<file path="config.mk">
export PLATFORM = ihp-sg13g2
export DESIGN_NAME = hazard_ctrl_param
export DESIGN_NICKNAME = d
export VERILOG_FILES = /design/src/rtl/hazard_pkg.sv /design/src/rtl/hazard_ctrl_param_fwd_unit.sv /design/src/rtl/hazard_ctrl_param.sv
export SDC_FILE = /design/constraint.sdc
export NUM_CORES = 1
export LEC_CHECK = 0
export BUFFER_PORTS_ARGS = -buffer_cell sg13g2_buf_2
export CAP_MARGIN = 5
export CORE_MARGIN = 25
export CORE_UTILIZATION = 44
export CTS_BUF_LIST = sg13g2_buf_2 sg13g2_buf_4 sg13g2_buf_8
export CTS_CLUSTER_SIZE = 6
export DETAILED_ROUTE_END_ITERATION = 16
export HOLD_SLACK_MARGIN = 0.02
export PLACE_DENSITY = 0.79
export SLEW_MARGIN = 20
export SYNTH_ARGS = -nofsm -noshare
export SYNTH_HDL_FRONTEND = slang
export SYNTH_SLANG_ARGS = --single-unit
</file>
<file path="constraint.sdc">
create_clock -name clk -period 1.16 [get_ports clk]
set_input_delay 0.058 -clock clk [delete_from_list [all_inputs] [get_ports clk]]
set_output_delay 0.058 -clock clk [all_outputs]
set_load 0.02 [all_outputs]
</file>
<file path="src/rtl/hazard_pkg.sv">
// hazard_pkg: shared encodings for the hazard controller and its forwarding unit
package hazard_pkg;

    typedef enum logic [1:0] {
        RUN    = 2'd0,
        LSTALL = 2'd1,
        DRAIN  = 2'd2
    } state_e;

    localparam logic [5:0] OP_JAL   = 6'b000011;
    localparam logic [5:0] OP_RTYPE = 6'b000000;
    localparam logic [5:0] FN_JALR  = 6'b001001;

    localparam logic [1:0] FWD_RF    = 2'd0;
    localparam logic [1:0] FWD_EXMEM = 2'd1;
    localparam logic [1:0] FWD_MEMWB = 2'd2;

    function automatic logic is_link(input logic [5:0] opcode, input logic [5:0] funct);
        return (opcode == OP_JAL) || (opcode == OP_RTYPE && funct == FN_JALR);
    endfunction

endpackage

</file>
<file path="src/rtl/hazard_ctrl_param_fwd_unit.sv">
// fwd_unit: EX operand forwarding selects; MEM beats WB, $zero never forwards
module fwd_unit
    import hazard_pkg::*;
#(
    parameter int REG_AW = 5
) (
    input  logic [REG_AW-1:0] ex_rs,
    input  logic [REG_AW-1:0] ex_rt,
    input  logic [REG_AW-1:0] mem_rd,
    input  logic [REG_AW-1:0] wb_rd,
    input  logic              wr_en_mem,
    input  logic              wr_en_wb,
    output logic [1:0]        fwd_a_sel,
    output logic [1:0]        fwd_b_sel
);

    logic mem_ok;
    logic wb_ok;

    assign mem_ok = wr_en_mem && (mem_rd != '0);
    assign wb_ok  = wr_en_wb && (wb_rd != '0);

    assign fwd_a_sel = (mem_ok && mem_rd == ex_rs) ? FWD_EXMEM :
                       (wb_ok && wb_rd == ex_rs)   ? FWD_MEMWB : FWD_RF;
    assign fwd_b_sel = (mem_ok && mem_rd == ex_rt) ? FWD_EXMEM :
                       (wb_ok && wb_rd == ex_rt)   ? FWD_MEMWB : FWD_RF;

endmodule

</file>
<file path="src/rtl/hazard_ctrl_param.sv">
// hazard_ctrl_param: load-use / link-drain stall FSM, branch flush and stall counter
// for the 5-stage MIPS pipeline; forwarding selects come from fwd_unit.
module hazard_ctrl_param
    import hazard_pkg::*;
#(
    parameter int REG_AW   = 5,
    parameter int LOAD_LAT = 1,
    parameter int CNT_W    = 16
) (
    input  logic              clk,
    input  logic              rst_n,
    input  logic [31:0]       id_instr,
    input  logic [REG_AW-1:0] id_rs,
    input  logic [REG_AW-1:0] id_rt,
    input  logic              id_use_rs,
    input  logic              id_use_rt,
    input  logic [REG_AW-1:0] ex_rd,
    input  logic              ex_is_load,
    input  logic [REG_AW-1:0] ex_rs,
    input  logic [REG_AW-1:0] ex_rt,
    input  logic              wr_en_ex,
    input  logic              wr_en_mem,
    input  logic              wr_en_wb,
    input  logic [REG_AW-1:0] mem_rd,
    input  logic [REG_AW-1:0] wb_rd,
    input  logic              branch_taken,
    input  logic              cnt_clr,
    output logic              pc_en,
    output logic              if_id_en,
    output logic              ctrl_en,
    output logic              if_id_flush,
    output logic [1:0]        fwd_a_sel,
    output logic [1:0]        fwd_b_sel,
    output logic [CNT_W-1:0]  stall_cycles,
    output logic [1:0]        state_o
);

    state_e           state_q, state_d;
    logic [2:0]       bub_q, bub_d;
    logic [CNT_W-1:0] cnt_q, cnt_d;
    logic             live_q;
    logic             load_hz;
    logic             link_id;
    logic             wr_pend;
    logic             stall;
    logic             flush;
    logic             unused_instr;

    assign unused_instr = ^id_instr[25:6];

    assign load_hz = ex_is_load && wr_en_ex && (ex_rd != '0) &&
                     ((id_use_rs && id_rs == ex_rd) || (id_use_rt && id_rt == ex_rd));
    assign link_id = is_link(id_instr[31:26], id_instr[5:0]);
    assign wr_pend = wr_en_ex || wr_en_mem || wr_en_wb;

    // live_q holds the outputs at their idle values through reset and the release cycle
    always_comb begin
        state_d = state_q;
        bub_d   = bub_q;
        stall   = 1'b0;
        flush   = 1'b0;
        if (!live_q) begin
            state_d = RUN;
        end else if (branch_taken) begin
            flush   = 1'b1;
            state_d = RUN;
            bub_d   = '0;
        end else begin
            case (state_q)
                RUN: begin
                    if (load_hz) begin
                        stall   = 1'b1;
                        bub_d   = 3'(LOAD_LAT - 1);
                        state_d = (LOAD_LAT > 1) ? LSTALL : RUN;
                    end else if (link_id && wr_pend) begin
                        stall   = 1'b1;
                        state_d = DRAIN;
                    end
                end
                LSTALL: begin
                    stall   = 1'b1;
                    bub_d   = bub_q - 3'd1;
                    state_d = (bub_q <= 3'd1) ? RUN : LSTALL;
                end
                DRAIN: begin
                    stall   = wr_pend;
                    state_d = wr_pend ? DRAIN : RUN;
                end
                default: state_d = RUN;
            endcase
        end
    end

    assign cnt_d = cnt_clr            ? '0 :
                   (stall && ~&cnt_q) ? cnt_q + CNT_W'(1) : cnt_q;

    always_ff @(posedge clk or negedge rst_n) begin
        if (!rst_n) begin
            state_q <= RUN;
            bub_q   <= '0;
            cnt_q   <= '0;
            live_q  <= 1'b0;
        end else begin
            state_q <= state_d;
            bub_q   <= bub_d;
            cnt_q   <= cnt_d;
            live_q  <= 1'b1;
        end
    end

    assign pc_en        = ~stall;
    assign if_id_en     = ~stall;
    assign ctrl_en      = ~stall & ~flush;
    assign if_id_flush  = flush;
    assign stall_cycles = cnt_q;
    assign state_o      = state_q;

    fwd_unit #(.REG_AW(REG_AW)) u_fwd (
        .ex_rs     (ex_rs),
        .ex_rt     (ex_rt),
        .mem_rd    (mem_rd),
        .wb_rd     (wb_rd),
        .wr_en_mem (wr_en_mem),
        .wr_en_wb  (wr_en_wb),
        .fwd_a_sel (fwd_a_sel),
        .fwd_b_sel (fwd_b_sel)
    );

endmodule
</file>
After elaboration in Yosys (flattened, before gate mapping) --
Index checks and enable logic that the tools add are counted.
Storage, ports and cells: register bits 22, output and inout bits 26
Cells by class: $add $sub $neg 2, order comparisons 1, eq/ne operators 12, multiplexer cells 23, bitwise gates (word level) 3, reductions and logical operators 28
Operator list (number):
- 16-bit two-way mux | 2
- 5-bit equality test | 6
- 2-bit two-way mux | 9
- 16-bit by 1-bit adder with 16-bit output (second input constant) | 1
- 16-bit AND reduction | 1
- 5-bit nonzero test | 3
- 1-bit logical AND | 14
- 1-bit two-way mux | 7
- 6-bit by 2-bit equality test with 1-bit output (second input constant) | 1
- 6-bit by 4-bit equality test with 1-bit output (second input constant) | 1
- 6-bit logical NOT | 1
- 3-bit two-way mux | 2
- 2-bit one-hot mux with 3 select lines | 1
- 3-bit one-hot mux with 2 select lines | 1
- 5-bit != test (second input constant) | 1
- 1-bit logical OR | 4
- 3-bit by 1-bit <= comparator with 1-bit output (second input constant) | 1
- 3-bit != test (second input constant) | 1
- 1-bit one-hot mux with 3 select lines | 1
- 3-bit AND reduction | 1
- 3-bit nonzero test | 1
- 3-bit by 1-bit subtractor with 3-bit output (second input constant) | 1
- 2-bit by 1-bit equality test with 1-bit output (second input constant) | 1
- 2-bit equality test (second input constant) | 1
- other kinds (5) | 6

Logic depth before layout (Yosys ltp) --
Gate-level depths: netlist of run 1.
word-level depth 12, mapped depth 7, gate-level depth less buffers 6

Hierarchy --
From an unflattened synthesis of run 1, not the netlist that was laid out.
Unflattened totals: cell total of the unflattened synthesis 202, area total of the unflattened synthesis 3008.2 sq um
Modules (own cells, without submodules):
- hazard_ctrl_param | instances 1, cells each 168, area each 2576.4 sq um
- fwd_unit | instances 1, cells each 34, area each 431.8 sq um

Worst setup path after synthesis of run 1 --
No wires, ideal clock.
path type reg2reg, start point register cnt_q[0], in the netlist stall_cycles[0], end point register cnt_q[13], in the netlist stall_cycles[13], setup time 122 ps, arrival time 1188 ps, slack -149 ps, stages on the path, launching flop included 7, path buffers 0, clock period less this slack 1309 ps, path through dfrbpq_1 nand4_1 nor2_2 and4_1 nand4_1 a21oi_1 mux2_1
Between the ends: cells in the longest elaborated chain, start to end 4, elaborated cells on any way between the ends 7, classes of those cells 1 x add/sub; 2 x mux; 4 x reduce/logical
Ends and longest elaborated chain:
- start, declared | RTL line hazard_ctrl_param.sv:40 | logic [CNT_W-1:0] cnt_q, cnt_d;
- start signal, assigned | RTL line hazard_ctrl_param.sv:106 | cnt_q <= cnt_d;
- parallel branches: the longest is 4 deep, another holds 16-bit by 1-bit adder with 16-bit output
Several ways; the timed one is not identified. The select of a mux whose other input is x is not followed. A chain may end at the register's enable or synchronous reset.

Final worst setup path of run 1 --
start point register cnt_q[3], in the netlist stall_cycles[3], end point register cnt_q[13], in the netlist stall_cycles[13]
The elaborated chain is that of the path after synthesis.

==> results by group, run 1 <==
Status
  • Status: complete, but fails checks
  • Failing checks: setup timing

Floorplan
  • Chip width: 136 um
  • N_taps: 0
  • Full die area: around 18000 um^2
  • Core Rows: 22
  • Total I/O pin count: 103
  • Initial Util: 0.459
  • Core Area: about 7100 um^2
  • Die Y-Extent: between 100 and 150 um

Global route
  • GRT Metal3 Usage: 0.0883
  • Total gr overflow: 0
  • Vias in the first global route: 2026
  • Grt Metal2 use: 0.184
  • Largest net degree at the start of global routing: 9
  • GRT Util Overall: 0.0652
  • First-pass GRT wire length: 13400 um
  • Most congested layer reported by global routing: Metal2
  • Grt Metal4 use: 0
  • Initial antenna violation count: 0

STA
  • Worst relative slew slack: 0.912
  • Fin crit share: 1.10
  • Final setup fails: 14
  • Fin. Hold Viols: 0
  • Max-fanout violation count: 0
  • Slew of the pin with the lowest slew margin: roughly 220 ps
  • Worst Skew: 5.94 ps
  • Final min period: ~1300 ps
  • Fmax: approximately 790 MHz
  • Post-route setup slack: -111 ps
  • Max-slew violations: 0
  • RSZ-0062 raised after global routing: true

Setup path
  • Critical-path top delay cell: dfrbpq_2
  • Terminus of the critical flop-to-flop path: stall_cycles[13]
  • Slack of the worst reg-to-reg path: -110 ps
  • CP bufs+invs: 1
  • Critical Path End Type: flop
  • Arr. time, crit path: 1350 ps
  • Startpoint types: flop
  • Delay-heaviest family, CP: simple AND/OR/NAND/NOR gates
  • Cells along the critical path: nand4_1, buf_2, nor2_2, and4_1, nand4_1, a21oi_1, mux2_1
  • FF-to-FF Start: stall_cycles[3]
  • Reg2reg path depth: 7
  • CP max FO: 3
  • Slowest stage delay, CP: between 150 and 200 ps
  • WS Path Type: reg2reg
  • Crit path top cell by count: nand4_1
  • Required time of the worst setup path: 1230 ps

Cells and area
  • Fill cells: 380
  • Area of the multi-input gates: between 2000 and 2500 um^2
  • Commonest non-fill, non-tap cells in the layout: buf_2 (93), buf_1 (55), xor2_1 (22)
  • Layout Cells excl Fill: ~370
  • Area grow syn2layout: 43.8%
  • Nets@finish: between 400 and 500
  • Share of layout cells above drive strength 1: 0.352
  • Most common cell after layout, fill and taps aside: buf_2
  • FF/Latch Area: ~1100 um^2
  • Antenna fix cells: 0
  • Final core utilization: 0.660

Worst hold path
  • Hold endpoint: bub_q[1]
  • Worst Hold Depth: 3
  • Hold_sp: branch_taken
  • Min-Delay Path Class: in2reg

Logic synthesis
  • Area contributors post-synth: dfrbpq_1 (33%), xor2_1 (9.8%), mux2_1 (6.7%)
  • Top-area cell type share of the netlist area: 0.332
  • Mapped Cells: 219
  • Syn_nets: roughly 300
  • Synthesized cell area: 3240 um^2
  • Seq/Total Area, Yosys: 0.332
  • Ys Warns: 1
  • Synth Register Bits: 22
  • Synth cell types: 31
  • Area leader, netlist: dfrbpq_1
  • Avg Inst Size Synth: ~15 um^2

Clock network
  • H-Tree Depth: 2
  • Max clock buf depth: 2
  • CTS tree: built
  • Reg clk slew, reported paths: approximately 40 ps
  • Clock latency on the worst-skew pair: between 150 and 200 ps
  • Total CTS buffers: 5
  • CTS root buf: buf_4
  • # clock sinks: 22

Place
  • Placer Congestion: 0.551
  • DP Wirelength: between 7000 and 8000 um
  • Dpl cells: 354
  • IO buf count: 82

Drt
  • DRT Pass-1 Iters: 4
  • DRT Wirelength: between 9000 and 10000 um
  • DRT antenna net count: 0
  • Initial DRC Count: 118
  • DR vias: 2107
  • Vias per std cell: 5.66
  • Residual DRC count: 0
  • Routed length per placed instance: roughly 24 um

Pwr
  • Worst IR Drop VDD: 2.80 mV
  • PD cells: ~340 nW/um^2
  • Static leakage: ~180 nW

Run
  • Maxcap violations: 0
-- worst min-delay path: cells and delay by family --
| kind | cells | cell delay, ps |
|---|---|---|
| buffers and inverters | 1 | 80 |
| AO/OA/AOI/OAI | 1 | 40 |
| AND/OR/NAND/NOR | 1 | 80 |
-- flip-flops by register name, indices dropped and copies added, names as in the netlist --
register,cells
stall_cycles,16
bub_q,3
state_o,2
live_q,1
-- worst max path at each step --
stage / start / to / slack, ps / cells past startpoint
2_1_floorplan: stall_cycles[0] / stall_cycles[13] / -70 / 6
3_3_place_gp: ex_rd[3] / stall_cycles[10] / -90 / 8
3_5_place_dp: ex_rd[1] / stall_cycles[11] / -110 / 8
4_1_cts: stall_cycles[12] / stall_cycles[1] / -90 / 8
5_1_grt: stall_cycles[6] / stall_cycles[13] / -160 / 7
6_report: stall_cycles[3] / stall_cycles[13] / -110 / 7
-- what timing repair did --
action                                  CTS  global route
resized for setup                         5            21
hold buffers                              0             0
setup buffers                             3             7
endpoints found under the setup margin   14            19
gates cloned                              0             0
pin swaps                                 8            15
-- kinds of logic after synthesis --
logic type / share of synthesized area
AND/OR/NAND/NOR: 0.287
AO/OA/AOI/OAI: 0.139
XOR/XNOR: 0.134
flip-flops: 0.332
buffers and inverters: 0.0375
multiplexers: 0.0672
other: 0.00224
-- Yosys cell counts, drive strengths merged --
cell type and n:
a21oi 22, dfrbpq 22, xor2 22, nor2 21, o21ai 15, nor2b 13, mux2 12, nor4 12
nand3 11, inv 10, nand2 8, nand4 8, xnor2 8, buf 6, or4 6, or3 4
a21o 3, and2 3, nor3 3, a221oi 2, nand2b 2, nand3b 2, a22oi 1, and4 1
or2 1, tiehi 1
-- area by class of cell --
cell class,instances,area share
clock buffers,6,0.0175
clock inverters,2,0.00233
inverters,10,0.0128
multi-input cells,180,0.446
flip-flops and latches,22,0.235
tie cells,1,0.00156
repair buffers,151,0.285
-- report_power, final --
part / total, mW / switching, mW / internal (mW)
combinational: 0.228 / 0.111 / 0.116
clock: 0.348 / 0.167 / 0.180
sequential: 1.03 / 0.000967 / 1.02
total: 1.60 / 0.279 / 1.32
-- metrics by stage --
stage | power [mW] | setup slack (ps) | instance area (um^2) | hold WS (ps) | setup TNS [ps]
floorplan | 1.13 | -66.8 | 3250 | 155 | -486
global placement | 1.25 | -93.5 | 4370 | 295 | -1170
detailed placement | 1.26 | -111 | 4370 | 303 | -1480
CTS | 1.60 | -85.6 | 4500 | 105 | -591
global route | 1.66 | -165 | 4660 | 117 | -2000
finish | 1.60 | -111 | 4660 | 111 | -749
-- per-layer routing --
metal   up-vias  wire length [um]
Metal3       56              3430
Metal2      939              5420
Metal4        2               239
Metal1     1110                 -
Metal5        -                 0
(Power assumes the default switching activity.)
==> run 2: changes to the inputs <==
--- a/config.mk
+++ b/config.mk
@@ -7,7 +7,7 @@
 export LEC_CHECK = 0
 export BUFFER_PORTS_ARGS = -buffer_cell sg13g2_buf_2
 export CAP_MARGIN = 5
-export CORE_MARGIN = 25
+export CORE_MARGIN = 20
 export CORE_UTILIZATION = 44
 export CTS_BUF_LIST = sg13g2_buf_2 sg13g2_buf_4 sg13g2_buf_8
 export CTS_CLUSTER_SIZE = 6
==> run 2 against run 1 <==
- the flow still finishes with violations (setup timing)
- global-route usage grew 0.59 points
- utilization down 0.63 points
- critical endpoint is now stall_cycles[2]
- combinational power up 4%
==> results by group, run 2 (synthesis gave the netlist of run 1 again) <==
STA
  • Final setup fails: 11
  • RSZ-0062 raised after global routing: true
  • Fmax: roughly 800 MHz
  • Worst Skew: about 9 ps
  • Setup TNS: -699 ps
  • Slew of the pin with the lowest slew margin: between 200 and 250 ps
  • Hold Slack: approximately 110 ps
  • Final min period: around 1200 ps
  • Post-route setup slack: -86.3 ps
  • Max-slew violations: 0
  • Worst relative slew slack: 0.908
  • Max-fanout violation count: 0
  • Fin crit share: 1.07
  • Fin. Hold Viols: 0

Pwr
  • Worst IR Drop VDD: approximately 3.9 mV
  • Pwr Total: 1.61 mW
  • PD cells: 348 nW/um^2
  • Static leakage: between 150 and 200 nW

Cells and area
  • Layout Cells excl Fill: roughly 370
  • Antenna fix cells: 0
  • Area grow syn2layout: 43.3%
  • Share of layout cells above drive strength 1: 0.334
  • Most common cell after layout, fill and taps aside: buf_2
  • Commonest non-fill, non-tap cells in the layout: buf_2 (91), buf_1 (56), xor2_1 (22)
  • Max reg flops: 16
  • Nets@finish: approximately 450
  • Final core utilization: 0.654

Drt
  • Residual DRC count: 0
  • DR vias: around 2100
  • Routed length per placed instance: around 23 um
  • Vias per std cell: roughly 5.6
  • DRT Pass-1 Iters: 4
  • DRT Wirelength: ~8400 um
  • DRT antenna net count: 0
  • Initial DRC Count: 75

Floorplan
  • Core Area: between 7000 and 8000 um^2
  • Total I/O pin count: about 100
  • Initial Util: 0.456
  • Chip width: around 130 um
  • Full die area: 15800 um^2
  • Die Y-Extent: around 130 um
  • N_taps: 0
  • Core Rows: 22

Clock network
  • Reg clk slew, reported paths: 50 ps
  • Max clock buf depth: 2
  • # clock sinks: 22
  • Clock latency on the worst-skew pair: around 190 ps
  • CTS root buf: buf_4
  • Total CTS buffers: 5
  • H-Tree Depth: 2
  • CTS tree: built

Global route
  • First-pass GRT wire length: around 13000 um
  • Total gr overflow: 0
  • Largest net degree at the start of global routing: 9
  • Vias in the first global route: 2107
  • GRT Util Overall: 0.0711
  • Initial antenna violation count: 0

Place
  • DP Wirelength: 6890 um
  • Dpl cells: between 300 and 400
  • IO buf count: slightly above 80
  • Placer Congestion: between 0.5 and 0.6

Status
  • Failing checks: setup timing
  • Status: complete, but fails checks

Setup path
  • Required time of the worst setup path: between 1000 and 1500 ps
  • Arr. time, crit path: roughly 1300 ps
  • WS Path Type: reg2reg
  • CP max FO: 5
  • Critical Path End Type: flop
  • Startpoint types: flop

Run
  • Maxcap violations: 0

Worst hold path
  • Min-Delay Path Class: in2async
## run 2: area by class of cell
class                      count  area [um^2]
sequential                    22         1090
multi-input combinational    180         2080
clock inverter                 2         10.9
timing repair buffer         150         1320
inverter                      10         54.4
tie                            1         7.26
clock buffer                   6         81.6
fill                         373         2460
## run 2: what timing repair did
item,in CTS,in global routing
gates cloned,0,0
setup buffers,7,6
resized for setup,2,15
endpoints found under the hold margin,0,0
setup endpoints to repair,13,19
hold buffers,0,0
pin swaps,6,14
## run 2: worst paths after layout
check | startpoint | endpoint | depth (start not counted) | slack (ps)
setup reg to reg | stall_cycles[5] | stall_cycles[2] | 8 | -90
hold reg to reg | state_o[0] | state_o[1] | 1 | 290
min in group clk | branch_taken | state_o[0] | 4 | 110
setup / recovery | stall_cycles[5] | stall_cycles[2] | 8 | -90
hold / removal | rst_n | stall_cycles[15] | 1 | 110
max in group asynchronous | rst_n | bub_q[2] | 2 | 740
## run 2: power by group
group | internal, mW | switching [mW] | total [mW]
clock network | 0.180 | 0.173 | 0.354
logic | 0.126 | 0.110 | 0.236
registers | 1.02 | 0.000613 | 1.02
## run 2: critical path: stages (launching register included)
cell and delay [ps]:
dfrbpq_1 190, nand4_1 150, buf_1 110, nor4_2 180, nor2_1 70, o21ai_1 70
buf_2 150, a21oi_2 70, mux2_1 140
## run 2: layer usage
layer / vias to the layer above / routed length, um / GRT usage
Metal5: - / 0 / 0
Metal3: 51 / 3170 / 0.100
Metal1: 1099 / - / -
Metal4: 0 / 217 / 0
Metal2: 912 / 4970 / 0.197
## run 2: stage by stage
step                      worst slack [ps]  instance area [um^2]
final                                -86.3                  4640
after global routing                  -164                  4640
after CTS                            -55.5                  4500
after detailed placement              -114                  4340
after global placement               -74.9                  4340
after floorplan                      -66.8                  3250
==> run 3: changes to the inputs <==
--- a/config.mk
+++ b/config.mk
@@ -7,14 +7,18 @@
 export LEC_CHECK = 0
 export BUFFER_PORTS_ARGS = -buffer_cell sg13g2_buf_2
 export CAP_MARGIN = 5
+export CELL_PAD_IN_SITES_DETAIL_PLACEMENT = 1
+export CELL_PAD_IN_SITES_GLOBAL_PLACEMENT = 2
 export CORE_MARGIN = 20
-export CORE_UTILIZATION = 44
+export CORE_UTILIZATION = 26
 export CTS_BUF_LIST = sg13g2_buf_2 sg13g2_buf_4 sg13g2_buf_8
 export CTS_CLUSTER_SIZE = 6
 export DETAILED_ROUTE_END_ITERATION = 16
+export GPL_TIMING_DRIVEN = 1
 export HOLD_SLACK_MARGIN = 0.02
-export PLACE_DENSITY = 0.79
+export PLACE_DENSITY_LB_ADDON = 0.1
 export SLEW_MARGIN = 20
 export SYNTH_ARGS = -nofsm -noshare
 export SYNTH_HDL_FRONTEND = slang
 export SYNTH_SLANG_ARGS = --single-unit
+export TNS_END_PERCENT = 50
==> run 3 against run 2 <==
- the run still ends with setup timing unresolved
- first-iteration DRC count shrank 33%
- worst hold slack worse by 51 ps
- flip-flop and latch count unchanged
- maximum frequency is 0.20% higher
- register-to-register slack barely moved
- non-clock buffer count increased by 6
- critical endpoint is now stall_cycles[13]
==> results by group, run 3 (synthesis gave the netlist of run 1 again) <==
Drt
  • DR vias: roughly 2000
  • Detailed-routing wirelength on Metal2: ~5600 um
  • Metal3 routed WL: around 4100 um
  • DRT Pass-1 Iters: 4
  • Metal4 wire len: 17 um
  • DRT antenna net count: 0
  • Vias per std cell: about 5.3
  • Initial DRC Count: 50
  • DRT Wirelength: about 9800 um
  • Residual DRC count: 0
  • Routed length per placed instance: around 26 um

Setup path
  • Cells along the critical path: nand4_1, buf_2, buf_2, nor2_2, and4_1, nand4_1, a21oi_1, mux2_1
  • Critical Path End Type: flop
  • Terminus of the critical flop-to-flop path: stall_cycles[13]
  • WS Path Type: reg2reg
  • Critical Path Start: stall_cycles[3]
  • Slack of the worst reg-to-reg path: -80 ps
  • Crit path depth: 8
  • CP max FO: 4
  • CP bufs+invs: 2
  • FF-to-FF Start: stall_cycles[3]
  • Critical-path top delay cell: and4_1
  • Arr. time, crit path: ~1300 ps
  • Required time of the worst setup path: 1240 ps
  • Reg2reg path depth: 8
  • Crit path to: stall_cycles[13]
  • Delay-heaviest family, CP: simple AND/OR/NAND/NOR gates
  • Slowest stage delay, CP: about 200 ps
  • Startpoint types: flop

Cells and area
  • Antenna fix cells: 0
  • FF/Latch Area: ~1100 um^2
  • Share of layout cells above drive strength 1: 0.324
  • Fill cells: 897
  • Max reg flops: 16
  • Most common cell after layout, fill and taps aside: buf_2
  • Commonest non-fill, non-tap cells in the layout: buf_2 (88), buf_1 (65), xor2_1 (22)
  • Nets@finish: 453
  • Area grow syn2layout: 44.3%
  • Layout Cells excl Fill: around 380
  • Area of the multi-input gates: 2090 um^2

Pwr
  • Share of power burned in registers: 0.630
  • Sw Ratio: 0.187
  • Int Pwr: 1.32 mW
  • Static leakage: 428 nW
  • PD cells: between 300 and 400 nW/um^2
  • Worst IR Drop VDD: 6.05 mV
  • Clk network pwr share: 0.230
  • Power share of the combinational group: 0.140
  • Pwr Total: 1.62 mW
  • Sw power: ~0.3 mW

Global route
  • Total gr overflow: 0
  • Initial antenna violation count: 0
  • Vias in the first global route: 2260
  • First-pass GRT wire length: around 15000 um
  • Largest net degree at the start of global routing: 9
  • GRT Util Overall: 0.0576

Floorplan
  • N_taps: 0
  • Core Area: around 12000 um^2
  • Core Rows: 28
  • Chip width: about 150 um
  • Full die area: 23000 um^2
  • Total I/O pin count: roughly 100
  • Die Y-Extent: about 150 um
  • Initial Util: 0.275

STA
  • Final setup fails: 14
  • Fmax: between 800 and 900 MHz
  • Fin. Hold Viols: 0
  • Max-fanout violation count: 0
  • Hold Slack: between 50 and 60 ps
  • RSZ-0062 raised after global routing: true
  • Final min period: 1240 ps
  • Slew of the pin with the lowest slew margin: around 240 ps
  • Post-route setup slack: -83.8 ps
  • Worst Skew: between 4 and 5 ps
  • Fin crit share: 1.07
  • Max-slew violations: 0
  • Worst relative slew slack: 0.904

Clock network
  • Clock latency on the worst-skew pair: around 200 ps
  • Total CTS buffers: 5
  • Reg clk slew, reported paths: 50 ps
  • CTS Hold Bufs: 0
  • CTS root buf: buf_4
  • CTS tree: built
  • H-Tree Depth: 2
  • Max clock buf depth: 2
  • # clock sinks: 22

Place
  • Pre-CTS setup slack: -145 ps
  • Dpl cells: about 360
  • DP Wirelength: 8330 um
  • IO buf count: between 80 and 90
  • Placer Congestion: ~0.57

Run
  • Maxcap violations: 0

Status
  • Failing checks: setup timing
  • Status: complete, but fails checks

Worst hold path
  • Min-Delay Path Class: in2reg
==> run 3: worst min path at each step <==
| stage | to | slack, ps | cells past startpoint | from |
|---|---|---|---|---|
| 2_1_floorplan | bub_q[0] | 160 | 0 | rst_n |
| 3_3_place_gp | stall_cycles[4] | 270 | 1 | rst_n |
| 3_5_place_dp | stall_cycles[15] | 260 | 2 | cnt_clr |
| 4_1_cts | stall_cycles[14] | 50 | 2 | cnt_clr |
| 5_1_grt | stall_cycles[7] | 50 | 1 | rst_n |
| 6_report | stall_cycles[15] | 60 | 2 | cnt_clr |
==> run 3: layer usage <==
layer	part of all wire	global-route usage
Metal2	0.57	0.147
Metal3	0.42	0.0898
Metal5	0	0
Metal4	0.0017	0
==> run 3: layout make-up <==
class                   instances  area share
repair buffers                156       0.288
multi-input cells             180       0.447
inverters                      10      0.0116
clock buffers                   6      0.0174
flip-flops and latches         22       0.233
tie cells                       1     0.00155
clock inverters                 2     0.00233
==> run 3: power by group through the flow <==
stage               clock network, mW  logic (mW)  registers, mW
floorplan                           0      0.0937           1.04
global placement                    0       0.226           1.04
detailed placement                  0       0.228           1.04
CTS                             0.399       0.229           1.02
global route                    0.424       0.250           1.02
finish                          0.374       0.227           1.02
==> run 3: metrics by stage <==
stage	util	area (um^2)	setup TNS, ps
after CTS	0.395	4650	-1140
after floorplan	-	3250	-486
after global placement	0.379	4470	-1710
after global routing	0.397	4680	-2660
final	0.397	4680	-673
after detailed placement	0.379	4470	-1960
==> run 3: what timing repair did <==
item / in CTS / in global routing
setup buffers: 7 / 2
resized for setup: 10 / 3
pin swaps: 10 / 9
endpoints found under the setup margin: 16 / 19
